<file path="config.mk">
export PLATFORM = asap7
export DESIGN_NAME = alu_status_handler
export DESIGN_NICKNAME = d
export VERILOG_FILES = /design/src/rtl/alu_status_handler.sv
export SDC_FILE = /design/constraint.sdc
export NUM_CORES = 1
export LEC_CHECK = 0
export BUFFER_PORTS_ARGS = -buffer_cell BUFx3_ASAP7_75t_R
export CAP_MARGIN = 25
export CORE_ASPECT_RATIO = 2
export CORE_MARGIN = 1.5
export CORE_UTILIZATION = 30
export CORNER = TC
export DETAILED_ROUTE_END_ITERATION = 10
export MAX_ROUTING_LAYER = M5
export SYNTH_ARGS = -nofsm -noshare
export SYNTH_HDL_FRONTEND = slang
export SYNTH_SLANG_ARGS = --single-unit
export TNS_END_PERCENT = 10
</file>
<file path="constraint.sdc">
# times in ps, capacitances in fF
create_clock -name clk -period 485 [get_ports clk]
set_clock_uncertainty 20 [all_clocks]
set_input_delay 48.5 -clock clk [delete_from_list [all_inputs] [get_ports clk]]
set_output_delay 48.5 -clock clk [all_outputs]
set_load 3 [all_outputs]
</file>
<file path="src/rtl/alu_status_handler.sv">
// Consumer of the ALU status bus: latches flags, accumulates sticky flags, evaluates branch
// conditions and raises a masked exception request with a req/ack handshake that stalls the datapath.
module alu_status_handler #(
  parameter int unsigned COUNT_W = 8
) (
  input  logic               clk,
  input  logic               rst_n,
  input  logic               status_valid,
  input  logic [7:0]         ALU_status,
  input  logic [2:0]         exc_mask,
  input  logic [2:0]         cond_sel,
  input  logic               sticky_clr,
  input  logic               exc_ack,
  output logic [7:0]         flags,
  output logic [7:0]         sticky,
  output logic               cond_true,
  output logic               exc_req,
  output logic [1:0]         exc_cause,
  output logic               stall,
  output logic [COUNT_W-1:0] ovf_count
);

  typedef enum logic [1:0] {StIdle, StReq, StDrain} state_e;

  state_e             state_q, state_d;
  logic [1:0]         cause_q, cause_d;
  logic [7:0]         flags_q, flags_d;
  logic [7:0]         sticky_q, sticky_d;
  logic [COUNT_W-1:0] cnt_q, cnt_d;

  logic       sample;
  logic [7:0] status_bits;
  logic [1:0] event_cause;
  logic       unused_bits;

  assign unused_bits = ^ALU_status[1:0];

  assign stall       = (state_q != StIdle);
  assign sample      = status_valid & ~stall;
  assign status_bits = {ALU_status[7:2], 2'b00};

  // Zero cause means no enabled event; priority is div-by-zero, then overflow, then odd.
  always_comb begin
    event_cause = 2'd0;
    if (ALU_status[2] & exc_mask[2]) begin
      event_cause = 2'd3;
    end else if (ALU_status[6] & exc_mask[1]) begin
      event_cause = 2'd2;
    end else if (ALU_status[3] & exc_mask[0]) begin
      event_cause = 2'd1;
    end
  end

  // Clear is applied first so a coinciding sample starts the accumulation afresh.
  always_comb begin
    flags_d  = flags_q;
    sticky_d = sticky_clr ? 8'h00 : sticky_q;
    cnt_d    = sticky_clr ? '0 : cnt_q;
    if (sample) begin
      flags_d  = status_bits;
      sticky_d = sticky_d | status_bits;
      if (ALU_status[6] && !(&cnt_d)) begin
        cnt_d = cnt_d + COUNT_W'(1);
      end
    end
  end

  always_comb begin
    state_d = state_q;
    cause_d = cause_q;
    case (state_q)
      StIdle: begin
        if (sample && (event_cause != 2'd0)) begin
          state_d = StReq;
          cause_d = event_cause;
        end
      end
      StReq: begin
        if (exc_ack) begin
          state_d = StDrain;
        end
      end
      StDrain: begin
        state_d = StIdle;
        cause_d = 2'd0;
      end
      default: begin
        state_d = StIdle;
        cause_d = 2'd0;
      end
    endcase
  end

  always_ff @(posedge clk) begin
    if (!rst_n) begin
      state_q  <= StIdle;
      cause_q  <= 2'd0;
      flags_q  <= 8'h00;
      sticky_q <= 8'h00;
      cnt_q    <= '0;
    end else begin
      state_q  <= state_d;
      cause_q  <= cause_d;
      flags_q  <= flags_d;
      sticky_q <= sticky_d;
      cnt_q    <= cnt_d;
    end
  end

  always_comb begin
    case (cond_sel)
      3'd0:    cond_true = 1'b1;
      3'd1:    cond_true = flags_q[7];
      3'd2:    cond_true = ~flags_q[7];
      3'd3:    cond_true = flags_q[4] ^ flags_q[6];
      3'd4:    cond_true = ~(flags_q[4] ^ flags_q[6]);
      3'd5:    cond_true = flags_q[5];
      3'd6:    cond_true = flags_q[6];
      default: cond_true = 1'b0;
    endcase
  end

  assign flags     = flags_q;
  assign sticky    = sticky_q;
  assign exc_req   = (state_q == StReq);
  assign exc_cause = cause_q;
  assign ovf_count = cnt_q;

endmodule

</file>
==> Implementation_results.wiki, run 1 <==
{| class="wikitable"
! Metric !! Value
|-
| Die W || 8.49 um
|-
| Critical Path Source Type || flip-flop
|-
| Storage element area || ~7 um2
|-
| Detail Placement HPWL || 330 um
|-
| Combined area of the multi-input logic cells || just over 9 um2
|-
| Final Cycle Share || 66.0%
|-
| Initial DRT Pass Iterations || 2
|-
| All-layer global routing usage || 5.52%
|-
| Count of input and output buffers || 41
|-
| Terminus of the critical flop-to-flop path || ovf_count[2]$_SDFF_PN0_
|-
| Depth of the worst hold-timing path || 3
|-
| Drt total wl || 400 um
|-
| #FFs+latches synth || 24
|-
| Register-to-Register Setup Slack || 189 ps
|-
| Critical path fanouts, max || 3
|-
| Final instance area || 23.9 um2
|-
| Maximum number of pins on one net before global-route repair || 25
|-
| Commonest cells after routing, fill and taps aside || 41 x BUFx3, 29 x INVx1, 24 x DFFHQNx1
|-
| Cell area after synthesis || 18.1 um2
|-
| Global-route wire length before repair || 641 um
|-
| Start of the worst register-to-register path || state_q[1]$_SDFFE_PN0P_
|-
| Ports || 48
|-
| Final-layout fill cell count || 347
|-
| Post-DP Area || 23.4 um2
|-
| Run status || completed
|-
| Core Rows || 40
|-
| Crit path required time || approximately 420 ps
|-
| Count of warnings emitted by yosys || 1
|-
| Total Negative Setup Slacks || 0 ps
|-
| Number of vias per cell after detailed routing || 5.06
|-
| Standard cell core area || 58.9 um2
|-
| Cts repair resizes || 0
|-
| Leading cell type in the layout, fill and taps excluded || BUFx3
|-
| Clock transition at the register clock pins on the worst setup and hold paths after CTS || roughly 27 ps
|-
| Layout net count || 211
|-
| Worst r2r path cells || 4
|-
| Sequential area share after synthesis || 38.7%
|-
| DR DRC count || 0
|-
| Clk buf depth || 2
|-
| Final number of max-transition violations || 0
|-
| CTS H-Tree Depth || 1
|-
| Power Density || 5300 nW/um2
|-
| Post-Syn Instances || 151
|-
| Hold WC Path Type || primary input to flip-flop
|-
| Number of buffers created by CTS || 3
|-
| Worst slew margin relative to its limit || a little under three quarters
|-
| Final critical path time including I/O delays and setup || 320 ps
|-
| Unrepaired setup endpoints after global routing || false
|-
| CTS tree || done
|-
| Clock latency of the later-clocked register in the worst-skew pair || 54 ps
|-
| Cell chosen for the clock root || BUFx4
|-
| Detailed-route wire length per cell || 1.48 um
|-
| Clock sinks || 24
|-
| Area of the die || 119 um2
|-
| Antenna cells || 0
|-
| Residual antenna-violating net count after detailed routing || 0
|-
| Category of the most critical setup path || flip-flop to primary output
|-
| Total via count in the routed design || 1370
|-
| GRT overflow || 0
|-
| Number of DRC markers in iteration 0 || 24
|-
| Type of element capturing the critical path || primary output
|-
| Maximum achievable frequency || 3120 MHz
|-
| Slew at the pin with the worst max-slew slack || 93.2 ps
|-
| Vias in the first global route || 1379
|-
| Starting density of the core || a little over 30%
|-
| Arrival time of data at the critical path endpoint || 252 ps
|-
| Height of the chip || roughly 14 um
|-
| Max-cap check violation count || 0
|-
| Area delta synth->final || 32.1%
|-
| Destination of the worst hold path || state_q[1]$_SDFFE_PN0P_
|-
| Startpoint of the tightest hold check path || exc_ack
|-
| Peak supply drop || 2.63 mV
|-
| Final number of setup-violating endpoints || 0
|-
| Number of distinct standard cells referenced by the synthesized netlist || 26
|-
| Syn Area/Cell || 0.120 um2
|-
| Leakage power of the design || 20.9 nW
|-
| Final Hold Fails || 0
|-
| Routability-driven placement congestion ratio || 0.526
|-
| Share of final-layout standard cells stronger than drive strength 1 || 45.0%
|}
## logic make-up (layout without fill, tap and decap cells)
group | after synthesis | in the layout | synth area share [%]
and+or+nand+nor | 48 | 48 | 24.3
other | 1 | 4 | 0.242
buffers and inverters | 38 | 75 | 11.0
AOI/OAI and AO/OA | 38 | 38 | 23.9
xor gates and xnor gates | 2 | 2 | 1.85
DFF | 24 | 24 | 38.7
## synth_stat cells
master    count  share of area, %
AND4x1        3               1.7
AO22x1        1              0.73
BUFx2         8               3.2
INVx1        29               7.0
AND2x2       14               6.8
OA21x2        7               3.9
OA31x2        1               1.2
XNOR2x2       1              0.89
NAND2x1       8               3.9
BUFx6f        1              0.81
XNOR2x1       1              0.97
AO32x1        9               5.8
OAI21x1       1              0.64
OR3x1         1              0.48
AND3x1        9               4.4
NOR2x1        4               1.9
DFFHQNx1     24                39
OR5x1         2               1.3
AO222x2       1              0.97
OR2x2         5               2.4
AOI21x1       1              0.64
AO21x1        6               2.9
TIELOx1       1              0.24
NOR3x1        1              0.89
OA211x2      11               7.1
OR4x1         1              0.56
## worst max-delay path, cell delays in order, from the launching register on
cell,delay [ps]
DFFHQNx1,63
XNOR2x2,41
OA211x2,33
OAI21x1,13
OA31x2,28
BUFx3,20
## metal layers
| layer | global-route usage (%) | vias to the layer above | routed length (um) |
|---|---|---|---|
| M7 | - | - | 0 |
| M6 | - | 0 | 0 |
| M5 | 2.47 | 0 | 27 |
| M4 | 0.715 | 23 | 26 |
| M3 | 8.62 | 58 | 198 |
| M2 | 8.78 | 705 | 148 |
| M1 | - | 584 | - |
## power breakdown
part | internal [mW] | switching (mW) | total [mW]
clock | 0.0150 | 0.0179 | 0.0329
sequential | 0.0619 | 0.00174 | 0.0636
combinational | 0.0157 | 0.0146 | 0.0303
## worst max path at each step
stage / startpoint / endpoint / slack [ps]
2_1_floorplan: sticky_clr / ovf_count[6]$_SDFF_PN0_ / 243
3_3_place_gp: state_q[1]$_SDFFE_PN0P_ / ovf_count[2]$_SDFF_PN0_ / 194
3_5_place_dp: state_q[1]$_SDFFE_PN0P_ / ovf_count[2]$_SDFF_PN0_ / 190
4_1_cts: flags[6]$_SDFFE_PN0P_ / cond_true / 163
5_1_grt: flags[6]$_SDFFE_PN0P_ / cond_true / 159
6_report: flags[6]$_SDFFE_PN0P_ / cond_true / 165
## area by class of cell
cell class / count / area share (%)
multi-input cells: 88 / 37.9
flip-flops and latches: 24 / 29.3
repair buffers: 42 / 15.3
tie cells: 4 / 0.732
well taps: 80 / 9.76
inverters: 29 / 5.30
clock buffers: 4 / 1.77
## sequential cells by signal (all words and copies together) (netlist names)
name and flops:
ovf_count 8, flags 6, sticky 6, exc_cause 2, state_q 2
## per-stage QoR
| step | total power, mW | hold slack (ps) | instances | utilization, % | setup WS (ps) |
|---|---|---|---|---|---|
| after floorplan | 0.0869 | 30.4 | 154 | - | 243 |
| after global placement | 0.0966 | 47.4 | 266 | 39.8 | 194 |
| after detailed placement | 0.0966 | 47.3 | 266 | 39.8 | 190 |
| after CTS | 0.128 | 2.50 | 271 | 40.6 | 163 |
| after global routing | 0.131 | 1.65 | 271 | 40.6 | 159 |
| final | 0.127 | 2.30 | 271 | 40.6 | 165 |
## what timing repair did
action                                 CTS  global route
hold buffers                             1             0
setup endpoints to repair                0             0
endpoints found under the hold margin    1             0
setup buffers                            0             0
Note: power is estimated with default switching activity, not from simulation.
==> run 2: changes to the inputs <==
ABC_AREA = 1   (was unset)
clock period = 290 ps   (was 485 ps; I/O delays follow)
==> Implementation_results.wiki, run 2 <==
{| class="wikitable"
! Metric !! Value
|-
| Setup repair bufs after CTS || 0
|-
| Maximum achievable frequency || 3540 MHz
|-
| List of most frequent post-synthesis cells || 35 x INVx1, 29 x NAND2x1, 24 x DFFHQNx1, 24 x NOR2x1, 22 x AOI21x1
|-
| Initial DRT Pass Iterations || 2
|-
| Critical path, cell by cell || XNOR2x2, OR3x1, AND2x2, OAI21x1, BUFx3
|-
| Drt total wl || between 400 and 500 um
|-
| Critical Path Source Type || flip-flop
|-
| Detailed-route wire length per cell || 1.42 um
|-
| Leading cell type in the layout, fill and taps excluded || BUFx3
|-
| Dominant cell by count in the synthesized netlist || INVx1
|-
| Count of non-filler cells in the finished layout || 348
|-
| Kind of cell with the highest combined delay on the critical path || flip-flops
|-
| DR DRC count || 0
|-
| Syn Area/Cell || roughly 0.12 um2
|-
| Final number of setup-violating endpoints || 0
|-
| Placement-stage worst setup slack || around 35 ps
|-
| Height of the chip || ~15 um
|-
| Clock sinks || 24
|-
| All-layer global routing usage || 5.94%
|-
| Total Negative Setup Slacks || 0 ps
|-
| Clk buf depth || 2
|-
| CTS tree || done
|-
| Total via count in the routed design || 1625
|-
| Delay of the slowest critical-path stage || between 60 and 70 ps
|-
| Peak supply drop || 2.22 mV
|-
| Post-layout worst setup margin || 7.75 ps
|-
| Antenna cells || 0
|-
| Layout net count || 278
|-
| Number of buffers created by CTS || 3
|-
| Standard cell core area || 74.1 um2
|-
| Count of warnings emitted by yosys || 1
|-
| #FFs+latches synth || 24
|-
| Ports || 48
|-
| Cell area after synthesis || 22.7 um2
|-
| Most common flop cell mapped by yosys || DFFHQNx1
|-
| Largest register FFs || 8
|-
| Final Cycle Share || between 90% and 100%
|-
| Category of the most critical setup path || flip-flop to primary output
|-
| Number of DRC markers in iteration 0 || 27
|-
| Unrepaired setup endpoints after global routing || false
|-
| Cell chosen for the clock root || BUFx4
|-
| Top-area cell type share of the netlist area || a little under a third
|-
| CTS H-Tree Depth || 1
|-
| Power Density || just over 7000 nW/um2
|-
| Global-route wire length before repair || 803 um
|-
| Final Hold Fails || 0
|-
| Buffering stage count on the worst path with inverters included || 1
|-
| Clock transition at the register clock pins on the worst setup and hold paths after CTS || around 28 ps
|-
| Slowest-stage cell, CP || DFFHQNx1
|-
| Residual antenna-violating net count after detailed routing || 0
|-
| GRT overflow || 0
|-
| Crit path required time || ~240 ps
|-
| Share of flip-flops with an asynchronous set or reset || 0%
|-
| Area of the die || 140 um2
|-
| Clock latency of the later-clocked register in the worst-skew pair || 55 ps
|-
| Share of final-layout standard cells stronger than drive strength 1 || 34.1%
|-
| Count of input and output buffers || between 40 and 50
|-
| Hold WC Path Type || primary input to flip-flop
|-
| Detail Placement HPWL || 425 um
|-
| Worst slew margin relative to its limit || 48.4%
|-
| Maximum number of pins on one net before global-route repair || 15
|-
| Final critical path time including I/O delays and setup || 282 ps
|-
| Vias in the first global route || 1758
|-
| Sequential area share after synthesis || 30.9%
|-
| Final number of max-transition violations || 0
|-
| Area delta synth->final || 34.9%
|-
| Slew at the pin with the worst max-slew slack || 165 ps
|-
| Post-Syn Instances || 192
|-
| Synth area leader || DFFHQNx1
|-
| Starting density of the core || a little under a third
|-
| Die W || between 9 and 10 um
|-
| Number of distinct standard cells referenced by the synthesized netlist || 24
|-
| Leakage power of the design || 24.8 nW
|-
| Number of vias per cell after detailed routing || about 4.7
|-
| Commonest cells after routing, fill and taps aside || 47 x BUFx3, 35 x INVx1, 29 x NAND2x1
|-
| Core Rows || 45
|-
| Post-Place Cells || 323
|-
| Arrival time of data at the critical path endpoint || 233 ps
|-
| Routability-driven placement congestion ratio || 0.499
|-
| Final hold slack || between 0.6 and 0.7 ps
|-
| Run status || completed
|-
| Type of element capturing the critical path || primary output
|-
| Max-cap check violation count || 0
|-
| Main area contributors after synthesis || DFFHQNx1 31%, AOI21x1 11%, NAND2x1 11%, NOR2x1 9.3%, OAI21x1 7.2%
|-
| Critical path fanouts, max || 2
|}
-- run 2: cell types whose count changed in the layout (fill, tap and decap cells not counted), moves of 6 or more --
cell	before	now
BUFx3	41	47
AND3x1	9	3
OAI21x1	1	14
OA211x2	11	0
NAND2x1	8	29
INVx1	29	35
AND2x2	14	5
AOI21x1	1	22
NOR2x1	4	24
BUFx2	1	21
AO32x1	9	0
-- run 2: kinds of logic (layout without fill, tap and decap cells) --
| family | Yosys count | after routing | synth area share (%) |
|---|---|---|---|
| AND/OR/NAND/NOR | 80 | 80 | 36.6 |
| XOR/XNOR | 1 | 1 | 0.708 |
| other | 1 | 4 | 0.193 |
| AO/OA/AOI/OAI | 41 | 41 | 20.8 |
| flip-flops | 24 | 24 | 30.9 |
| buffers and inverters | 45 | 108 | 10.9 |
-- run 2: layout make-up --
type / count / area, um2
fillers: 437 / 43.6
multi-input cells: 122 / 13.2
flip-flops and latches: 24 / 7.00
repair buffers: 68 / 5.64
well taps: 90 / 2.62
inverters: 36 / 1.59
clock buffers: 3 / 0.306
tie cells: 4 / 0.175
clock inverters: 1 / 0.0729
-- run 2: what timing repair did --
action | in CTS | in global routing
hold buffers | 21 | 0
hold endpoints to repair | 22 | 0
resized for setup | 0 | 0
-- run 2: per-stage QoR --
stage                     utilization (%)  area, um2  power [mW]
final                                41.2       30.6       0.219
after global routing                 41.2       30.6       0.226
after CTS                            41.2       30.6       0.221
after detailed placement             38.6       28.6       0.166
after global placement               38.6       28.6       0.166
after floorplan                         -       22.8       0.148
-- run 2: worst paths after layout --
check / slack [ps] / start / depth (start not counted) / end
min: 0.7 / rst_n / 4 / ovf_count[3]$_SDFF_PN0_
max reg2reg: 39 / state_q[1]$_SDFFE_PN0P_ / 7 / ovf_count[2]$_SDFF_PN0_
max: 8 / flags[4]$_SDFFE_PN0P_ / 5 / cond_true
min reg2reg: 50 / sticky[5]$_SDFF_PN0_ / 3 / sticky[5]$_SDFF_PN0_
-- run 2: power by group --
part / total [mW] / internal [mW] / switching, mW
Sequential: 0.106 / 0.103 / 0.00286
Clock: 0.0526 / 0.0203 / 0.0322
Combinational: 0.0602 / 0.0261 / 0.0342
-- run 2: layer usage --
| layer | GRT usage, % | wire length (um) | up-vias |
|---|---|---|---|
| M1 | - | - | 714 |
| M4 | 0.825 | 20 | 25 |
| M5 | 2.96 | 38 | 0 |
| M6 | - | 0 | 0 |
| M3 | 11.0 | 279 | 57 |
| M7 | - | 0 | - |
| M2 | 7.15 | 156 | 829 |
-- run 2: tightest hold or removal path: cells and delay by family --
kind,cells,cell delay [ps]
buffers and inverters,2,41
and+or+nand+nor,1,10
AOI/OAI and AO/OA,1,11
==> run 3: changes to the inputs <==
==> constraint.sdc (replaced) <==
# times in ps, capacitances in fF
create_clock -name clk -period 290 [get_ports clk]
set_clock_uncertainty 20 [all_clocks]
set_input_delay 58 -clock clk [delete_from_list [all_inputs] [get_ports clk]]
set_output_delay 58 -clock clk [all_outputs]
set_load 3 [all_outputs]
==> Implementation_results.wiki, run 3 (synthesis gave the netlist of run 2 again) <==
{| class="wikitable"
! Metric !! Value
|-
| Power Density || ~7400 nW/um2
|-
| GRT overflow || 0
|-
| Type of element capturing the critical path || primary output
|-
| Hold WC Path Type || primary input to flip-flop
|-
| Die W || 9.15 um
|-
| Clock latency of the later-clocked register in the worst-skew pair || 54 ps
|-
| Total via count in the routed design || 1577
|-
| Cell chosen for the clock root || BUFx4
|-
| Number of buffers created by CTS || 3
|-
| Detail Placement HPWL || around 410 um
|-
| Starting density of the core || between 30 and 40%
|-
| Delay of the slowest critical-path stage || 61 ps
|-
| Violated checks || setup timing
|-
| Initial DRT Pass Iterations || 2
|-
| Area of the die || 140 um2
|-
| Routability-driven placement congestion ratio || 0.495
|-
| Clock transition at the register clock pins on the worst setup and hold paths after CTS || 26 ps
|-
| DR DRC count || 0
|-
| Maximum achievable frequency || 3220 MHz
|-
| Detailed-route wire length per cell || 1.43 um
|-
| Core Rows || between 40 and 50
|-
| Slowest-stage cell, CP || DFFHQNx1
|-
| Layout net count || 260
|-
| Final Hold Fails || 0
|-
| Pwr Total || 217 uW
|-
| Share of final-layout standard cells stronger than drive strength 1 || 29.6%
|-
| Height of the chip || 15.3 um
|-
| Final number of max-transition violations || 0
|-
| Critical Path Source Type || flip-flop
|-
| Maximum number of pins on one net before global-route repair || 14
|-
| Clock sinks || 24
|-
| All-layer global routing usage || approximately 5.6%
|-
| Number of DRC markers in iteration 0 || 10
|-
| Critical path, cell by cell || XNOR2x2, OR3x1, AND2x2, OAI21x1, BUFx3
|-
| Ports || 48
|-
| Wire length on M3 || 260 um
|-
| Run status || finished with violations
|-
| Clk buf depth || 2
|-
| Crit path required time || 212 ps
|-
| Global-route wire length before repair || approximately 770 um
|-
| Peak supply drop || roughly 1.6 mV
|-
| M2 WL || 153 um
|-
| Antenna cells || 0
|-
| Category of the most critical setup path || flip-flop to primary output
|-
| Count of input and output buffers || 41
|-
| Arrival time of data at the critical path endpoint || between 200 and 250 ps
|-
| Slew at the pin with the worst max-slew slack || about 74 ps
|-
| Core Util, Final || 39.6%
|-
| Residual antenna-violating net count after detailed routing || 0
|-
| Kind of cell with the highest combined delay on the critical path || flip-flops
|-
| Final number of setup-violating endpoints || 1
|-
| Unrepaired setup endpoints after global routing || true
|-
| Worst slew margin relative to its limit || 76.9%
|-
| Drt total wl || 471 um
|-
| Number of vias per cell after detailed routing || 4.78
|-
| CTS tree || done
|-
| Critical path fanouts, max || 2
|-
| Leakage power of the design || 23.7 nW
|-
| Vias in the first global route || 1655
|-
| M4 WL post-DR || 20 um
|-
| CTS H-Tree Depth || 1
|-
| Area delta synth->final || 29.5%
|-
| Final Cycle Share || 107%
|-
| Final critical path time including I/O delays and setup || approximately 310 ps
|-
| Commonest cells after routing, fill and taps aside || 49 x BUFx3, 34 x INVx1, 29 x NAND2x1
|-
| Max-cap check violation count || 0
|-
| Standard cell core area || about 74 um2
|-
| Leading cell type in the layout, fill and taps excluded || BUFx3
|-
| Post-layout worst setup margin || -20.7 ps
|-
| Largest register FFs || 8
|-
| Buffering stage count on the worst path with inverters included || 1
|-
| Final-layout fill cell count || 450
|}
[run 3: cell type report]
class,instances,area [um2],area share [%]
tap,90,2.62,8.95
inverter,36,1.60,5.47
sequential,24,7.00,23.9
tie,4,0.175,0.596
timing repair buffer,50,4.36,14.9
multi-input combinational,122,13.2,44.8
clock buffer,4,0.423,1.44
[run 3: worst min-delay path, stage by stage]
cell	delay, ps
BUFx3	14
NAND2x1	15
AOI21x1	10
[run 3: repair_timing]
item	4_1_cts	5_1_grt
hold endpoints to repair	1	0
setup buffers	0	0
cloned	0	0
hold buffers	1	0
setup endpoints to repair	1	2
resized for setup	0	1
[run 3: path summary, 6_finish.rpt]
kind                            from                       to  slack (ps)  cells past startpoint
max            flags[4]$_SDFFE_PN0P_                cond_true         -21                      5
min                    ALU_status[5]    flags[5]$_SDFFE_PN0P_           8                      3
max reg2reg  state_q[0]$_SDFFE_PN0P_  ovf_count[2]$_SDFF_PN0_          40                      7
min reg2reg     sticky[2]$_SDFF_PN0_     sticky[2]$_SDFF_PN0_          50                      3
[run 3: routing by layer]
layer,up-vias,GRT usage (%),share of wire [%]
M4,25,0.910,4.2
M2,817,7.18,32
M5,0,2.51,7.6
M7,-,-,0
M6,0,-,0
M3,57,10.1,55
M1,678,-,-
[run 3: stage by stage]
stage                     setup TNS [ps]  hold WS, ps  std cells  setup WS, ps  instance area (um2)
after floorplan                        0         40.6        195          31.2                 22.8
after CTS                          -23.5         7.38        330         -23.5                 29.3
final                              -20.7         8.27        330         -20.7                 29.3
after detailed placement               0         50.2        325          17.1                 28.8
after global placement                 0         50.4        325          17.9                 28.8
after global routing               -29.7         5.88        330         -29.7                 29.3
[run 3: where the power goes]
part	internal [mW]	switching, mW	total [mW]
registers	0.103	0.00291	0.106
logic	0.0226	0.0328	0.0555
clock network	0.0252	0.0302	0.0554
